[src/rtl/branch_target_unit.sv]
// Branch target unit: resolves control-flow targets in Execute and predicts the next Fetch PC
// from a direct-mapped BTB with 2-bit counters plus a circular return-address stack.
module branch_target_unit #(
    parameter int DATA_WIDTH  = 32,
    parameter int BTB_ENTRIES = 16,
    parameter int RAS_DEPTH   = 4,
    parameter int CNT_WIDTH   = 16
) (
    input  logic                  clk,
    input  logic                  rst,
    input  logic [DATA_WIDTH-1:0] PCF,
    output logic                  PredTakenF,
    output logic [DATA_WIDTH-1:0] PredTargetF,
    input  logic                  ValidE,
    input  logic [DATA_WIDTH-1:0] PCE,
    input  logic [DATA_WIDTH-1:0] ImmExtE,
    input  logic [DATA_WIDTH-1:0] ALUResultE,
    input  logic                  BranchE,
    input  logic                  JumpE,
    input  logic                  JALRE,
    input  logic                  CondE,
    input  logic                  CallE,
    input  logic                  RetE,
    input  logic                  PredTakenE,
    input  logic [DATA_WIDTH-1:0] PredTargetE,
    output logic [DATA_WIDTH-1:0] PCTargetE,
    output logic                  RedirectE,
    output logic [DATA_WIDTH-1:0] RedirectPCE,
    output logic [CNT_WIDTH-1:0]  BranchCount,
    output logic [CNT_WIDTH-1:0]  MispredictCount
);
    localparam int IDX   = $clog2(BTB_ENTRIES);
    localparam int TAG_W = DATA_WIDTH - IDX - 2;
    localparam int RAS_W = $clog2(RAS_DEPTH);

    logic [BTB_ENTRIES-1:0] r_valid;
    logic [BTB_ENTRIES-1:0] r_is_ret;
    logic [BTB_ENTRIES-1:0] r_is_jump;
    logic [1:0]             r_ctr    [BTB_ENTRIES];
    logic [TAG_W-1:0]       r_tag    [BTB_ENTRIES];
    logic [DATA_WIDTH-1:0]  r_target [BTB_ENTRIES];

    logic [DATA_WIDTH-1:0]  r_ras [RAS_DEPTH];
    logic [RAS_W-1:0]       r_ras_ptr;
    logic [RAS_W:0]         r_ras_count;

    logic [CNT_WIDTH-1:0]   r_branch_cnt;
    logic [CNT_WIDTH-1:0]   r_mispred_cnt;

    logic [IDX-1:0]         w_idx_f, w_idx_e;
    logic [TAG_W-1:0]       w_tag_f, w_tag_e;
    logic                   w_hit_f, w_hit_e;
    logic [RAS_W-1:0]       w_ras_top_idx, w_ras_wr_idx;
    logic                   w_ras_empty, w_push, w_pop;
    logic                   w_taken_e;
    logic [DATA_WIDTH-1:0]  w_pc_plus4_e;

    assign w_idx_f       = PCF[IDX+1:2];
    assign w_tag_f       = PCF[DATA_WIDTH-1:IDX+2];
    assign w_hit_f       = r_valid[w_idx_f] && (r_tag[w_idx_f] == w_tag_f);
    assign w_ras_top_idx = r_ras_ptr - RAS_W'(1);
    assign w_ras_empty   = (r_ras_count == '0);

    // Fetch prediction reads registered state only, so a same-cycle update is seen next cycle.
    // NOTE: every output gets a default first so no path through the branches can infer a latch.
    always_comb begin
        PredTakenF  = 1'b0;
        PredTargetF = PCF + DATA_WIDTH'(4);
        if (w_hit_f) begin
            if (r_is_ret[w_idx_f]) begin
                if (!w_ras_empty) begin
                    PredTakenF  = 1'b1;
                    PredTargetF = r_ras[w_ras_top_idx];
                end
            end else if (r_is_jump[w_idx_f] || r_ctr[w_idx_f][1]) begin
                PredTakenF  = 1'b1;
                PredTargetF = r_target[w_idx_f];
            end
        end
    end

    assign w_pc_plus4_e = PCE + DATA_WIDTH'(4);
    assign PCTargetE    = JALRE ? (ALUResultE & ~DATA_WIDTH'(1)) : (PCE + ImmExtE);
    assign w_taken_e    = ValidE & (JumpE | JALRE | (BranchE & CondE));
    assign RedirectE    = ValidE & ((PredTakenE != w_taken_e) |
                                    (w_taken_e & (PredTargetE != PCTargetE)));
    assign RedirectPCE  = w_taken_e ? PCTargetE : w_pc_plus4_e;

    assign w_idx_e = PCE[IDX+1:2];
    assign w_tag_e = PCE[DATA_WIDTH-1:IDX+2];
    assign w_hit_e = r_valid[w_idx_e] && (r_tag[w_idx_e] == w_tag_e);

    // NOTE: only the control bits (valid, ctr, flags) are reset; tag/target storage is masked by
    // valid, so it lives in a reset-free block and can map onto plain RAM.
    always_ff @(posedge clk or posedge rst) begin
        if (rst) begin
            r_valid   <= '0;
            r_is_ret  <= '0;
            r_is_jump <= '0;
            for (int i = 0; i < BTB_ENTRIES; i++) r_ctr[i] <= 2'b00;
        end else if (w_taken_e) begin
            r_valid[w_idx_e]   <= 1'b1;
            r_is_ret[w_idx_e]  <= RetE;
            r_is_jump[w_idx_e] <= JumpE | JALRE;
            if (!w_hit_e)                    r_ctr[w_idx_e] <= 2'b10;
            else if (r_ctr[w_idx_e] != 2'b11) r_ctr[w_idx_e] <= r_ctr[w_idx_e] + 2'd1;
        end else if (ValidE && BranchE && w_hit_e && r_ctr[w_idx_e] != 2'b00) begin
            r_ctr[w_idx_e] <= r_ctr[w_idx_e] - 2'd1;
        end
    end

    // NOTE: sequential state always uses non-blocking assignments so every block samples pre-edge values.
    always_ff @(posedge clk) begin
        if (!rst && w_taken_e) begin
            r_tag[w_idx_e]    <= w_tag_e;
            r_target[w_idx_e] <= PCTargetE;
        end
    end

    // Call+return in one instruction overwrites the top in place; a pop on empty is ignored.
    assign w_push       = ValidE & CallE;
    assign w_pop        = ValidE & RetE & !w_ras_empty;
    assign w_ras_wr_idx = w_pop ? w_ras_top_idx : r_ras_ptr;

    always_ff @(posedge clk or posedge rst) begin
        if (rst) begin
            r_ras_ptr   <= '0;
            r_ras_count <= '0;
        end else if (w_push && !w_pop) begin
            r_ras_ptr <= r_ras_ptr + RAS_W'(1);
            if (r_ras_count != (RAS_W+1)'(RAS_DEPTH)) r_ras_count <= r_ras_count + (RAS_W+1)'(1);
        end else if (w_pop && !w_push) begin
            r_ras_ptr   <= w_ras_top_idx;
            r_ras_count <= r_ras_count - (RAS_W+1)'(1);
        end
    end

    always_ff @(posedge clk) begin
        if (!rst && w_push) r_ras[w_ras_wr_idx] <= w_pc_plus4_e;
    end

    always_ff @(posedge clk or posedge rst) begin
        if (rst) begin
            r_branch_cnt  <= '0;
            r_mispred_cnt <= '0;
        end else begin
            if (ValidE && (BranchE || JumpE || JALRE) && r_branch_cnt != '1)
                r_branch_cnt <= r_branch_cnt + CNT_WIDTH'(1);
            if (RedirectE && r_mispred_cnt != '1)
                r_mispred_cnt <= r_mispred_cnt + CNT_WIDTH'(1);
        end
    end

    assign BranchCount     = r_branch_cnt;
    assign MispredictCount = r_mispred_cnt;
endmodule
[config.mk]
export PLATFORM = ihp-sg13g2
export DESIGN_NAME = branch_target_unit
export DESIGN_NICKNAME = d
export VERILOG_FILES = /design/src/rtl/branch_target_unit.sv
export SDC_FILE = /design/constraint.sdc
export NUM_CORES = 2
export LEC_CHECK = 0
export BUFFER_PORTS_ARGS = -buffer_cell sg13g2_buf_2
export CORE_UTILIZATION = 51
export DETAILED_ROUTE_END_ITERATION = 16
export PLACE_DENSITY = 0.7
export SLEW_MARGIN = 10
export SYNTH_ARGS = -nofsm -noshare
export SYNTH_HDL_FRONTEND = slang
export SYNTH_SLANG_ARGS = --single-unit
[constraint.sdc]
create_clock -name clk -period 6.8 [get_ports clk]
set_clock_uncertainty 0.1 [all_clocks]
set_input_delay 1.02 -clock clk [delete_from_list [all_inputs] [get_ports clk]]
set_output_delay 1.02 -clock clk [all_outputs]
set_load 0.005 [all_outputs]
==> metrics.txt <==
largest net degree at the start of global routing=17; setup TNS=0 ns; Mapped Avg Cell Area=roughly 20 sq um; drt initial violations=~3500; total CTS buffers=between 150 and 200; WL per Instance=between 30 and 40 um; initial core utilization=0.514; post-CTS sizing=0; die area=roughly 260000 sq um; Final Core Density=0.598; outcome=finished, violations left; Clock Power Share=0.303; Root Buffer=buf_16; Pwr per Cell Area=approximately 160 nW/um^2; Internal=approximately 0.018 W; number of nets with antenna violations after routing=0; clock tree buffer depth=4; Max Used Layer=Metal5; commonest non-fill, non-tap cell in the layout=dfrbpq_1; Post-Route WL=between 200 and 300 mm; Sw Share=0.205; Storage cell area=roughly 57000 sq um; synth-to-layout area growth=16.2%; chip width=between 500 and 600 um; YS warnings=1; post-route DRC violation count=0; most frequent cells in the layout=1173 x dfrbpq_1, 1056 x tiehi, 838 x nand2_1, 832 x o21ai_1, 681 x buf_1; dpl hpwl=between 200 and 250 mm; CTS H-tree lvls=5; # fillers=approximately 11000; synth unique cells=39; GP Congestion=roughly 0.57; endpoints failing hold=0; Die Y=511 um; NumNets Final=7384; Slew headroom=0.633; max-cap violation count=0; Worst Setup Start Kind=input port; Diodes inserted=0; share of power burned in registers=0.549; synthesized instance count=~5700; Tapcells=0; area of the core=between 200000 and 250000 sq um; sequential fraction of the synthesis area=0.498; hold_buf cts=0; GRT Util Overall=0.132; clk slew on worst S/H paths=approximately 0.020 ns; vias in the first global route=between 40000 and 50000; fin crit period=just under 6 ns; Worst VDD drop=approximately 5.0 mV; leak pwr=around 6600 nW; grt ovf=0; Pins Over Slew Limit=0; switching pwr=roughly 0.0045 W; violated checks=max-fanout violations; CTS tree=built; prevailing post-synth register cell=dfrbpq_1; worst-margin pin slew=0.921 ns; Worst Setup Path Type=input port to output pin; Initial DRT Pass Iterations=8; multi-input logic area=between 50000 and 60000 sq um; IO buf count=a little under 300; Min-Delay Path Class=flop to flop; largest cells by area after synthesis=dfrbpq_1 50%, mux4_1 16%, o21ai_1 6.5%, mux2_1 6.1%, nand2_1 5.3%; first-pass GRT wire length=394 mm; Final period util=0.859; Arr. time, crit path=4.72 ns; pins over their fanout limit=1; RSZ-0062 raised after global routing=no; std cell rows=between 100 and 150; fraction of layout cells with a size suffix above 1=0.0742; setup repair bufs after CTS=0; Setup crit end kind=output pin; antenna violations before repair=2; synthesized area=115000 sq um; wl on Metal2=130 mm; fmax=roughly 170 MHz; total clock sinks=approximately 1200; routed vias/inst=roughly 6.7; Metal3 WL=about 130 mm; # setup viols final=0; combinational share of power=0.148; IO Count=300; routed vias=slightly below 50000; Metal4 WL=around 17 mm; #FFs+latches synth=about 1200; worst skew pair latency=0.43 ns; WP data required=approximately 5.7 ns; Synth top area share=0.498; cell type with the highest aggregate area in the netlist=dfrbpq_1; maximum fanout along the worst path=8
[logic make-up (layout without fill, tap and decap cells)]
family / Yosys count / after routing / share of synthesized area
compound gates: 1113 / 1113 / 0.0910
xor+xnor: 220 / 220 / 0.0277
buf+inv: 796 / 1295 / 0.0579
flops: 1173 / 1173 / 0.498
mux: 868 / 868 / 0.219
other cells: 1 / 1056 / 0.0000629
simple gates: 1501 / 1501 / 0.107
[synth_stat cells, drive strengths merged, types with 28 or more instances]
cell    count
dfrbpq   1173
nand2     840
o21ai     832
buf       702
mux4      477
mux2      391
nor2      174
a21oi     156
xnor2     156
inv        94
and2       79
nand3      79
a22oi      64
xor2       64
nor3       57
nand2b     51
or2        43
nand4      42
a21o       32
a221oi     29
nor4       28
[registers in the layout, indices dropped and copies added, names as in the netlist, 32 cells and up]
signal and flops:
r_ctr 32, r_ras 128, r_tag 416, r_target 512
[worst max-delay path: stages]
cell,delay [ns]
buf_2,0.13
buf_1,0.30
nand2_1,0.28
and2_1,0.16
a221oi_1,0.18
a221oi_1,0.31
o21ai_1,0.38
a21oi_1,0.16
xor2_1,0.12
o21ai_1,0.70
xnor2_1,0.20
nor4_2,0.40
and2_1,0.23
nor2_1,0.06
buf_2,0.09
[per-stage QoR]
stage / area [sq um] / power [W] / worst slack [ns] / cells / hold WS, ns
after CTS: 134000 / 0.0220 / 1.04 / 7226 / 0.182
after detailed placement: 125000 / 0.0153 / 1.04 / 7016 / 0.175
after floorplan: 123000 / 0.0143 / 2.55 / 6727 / 0.162
after global placement: 125000 / 0.0152 / 1.09 / 7016 / 0.170
after global routing: 134000 / 0.0227 / 0.664 / 7226 / 0.193
final: 134000 / 0.0220 / 0.961 / 7226 / 0.179
[routing by layer]
layer / GRT usage / up-vias
Metal1: - / 23581
Metal2: 0.302 / 23101
Metal3: 0.218 / 1813
Metal4: 0.0124 / 80
Metal5: 0.00306 / -
[layout make-up]
cell class / instances / share of cell area
Sequential cell: 1173 / 0.428
Tie cell: 1056 / 0.0571
Multi-Input combinational cell: 3702 / 0.382
Inverter: 94 / 0.00381
Timing Repair Buffer: 991 / 0.0578
Clock buffer: 210 / 0.0708
[power by group through the flow]
stage	combinational [W]	sequential [W]	clock, W
6_report	0.00327	0.0121	0.00668
5_1_grt	0.00354	0.0122	0.00693
4_1_cts	0.00322	0.0121	0.00667
3_5_place_dp	0.00319	0.0121	0
3_3_place_gp	0.00312	0.0121	0
2_1_floorplan	0.00240	0.0119	0
[final timing paths]
| check | to | slack, ns | cells after the start | start |
|---|---|---|---|---|
| max in group asynchronous | r_is_ret[5] | 4.46 | 7 | rst |
| setup / recovery | RedirectE | 0.96 | 15 | PCE[3] |
| setup reg to reg | r_ctr[22] | 3.71 | 12 | r_tag[10][21] |
| hold / removal | r_target[8][28] | 0.18 | 2 | r_target[8][28] |
| min in group asynchronous | MispredictCount[13] | 1.16 | 3 | rst |
| hold reg to reg | r_target[8][28] | 0.18 | 2 | r_target[8][28] |
No activity file was read; power rests on OpenSTA's default activity.
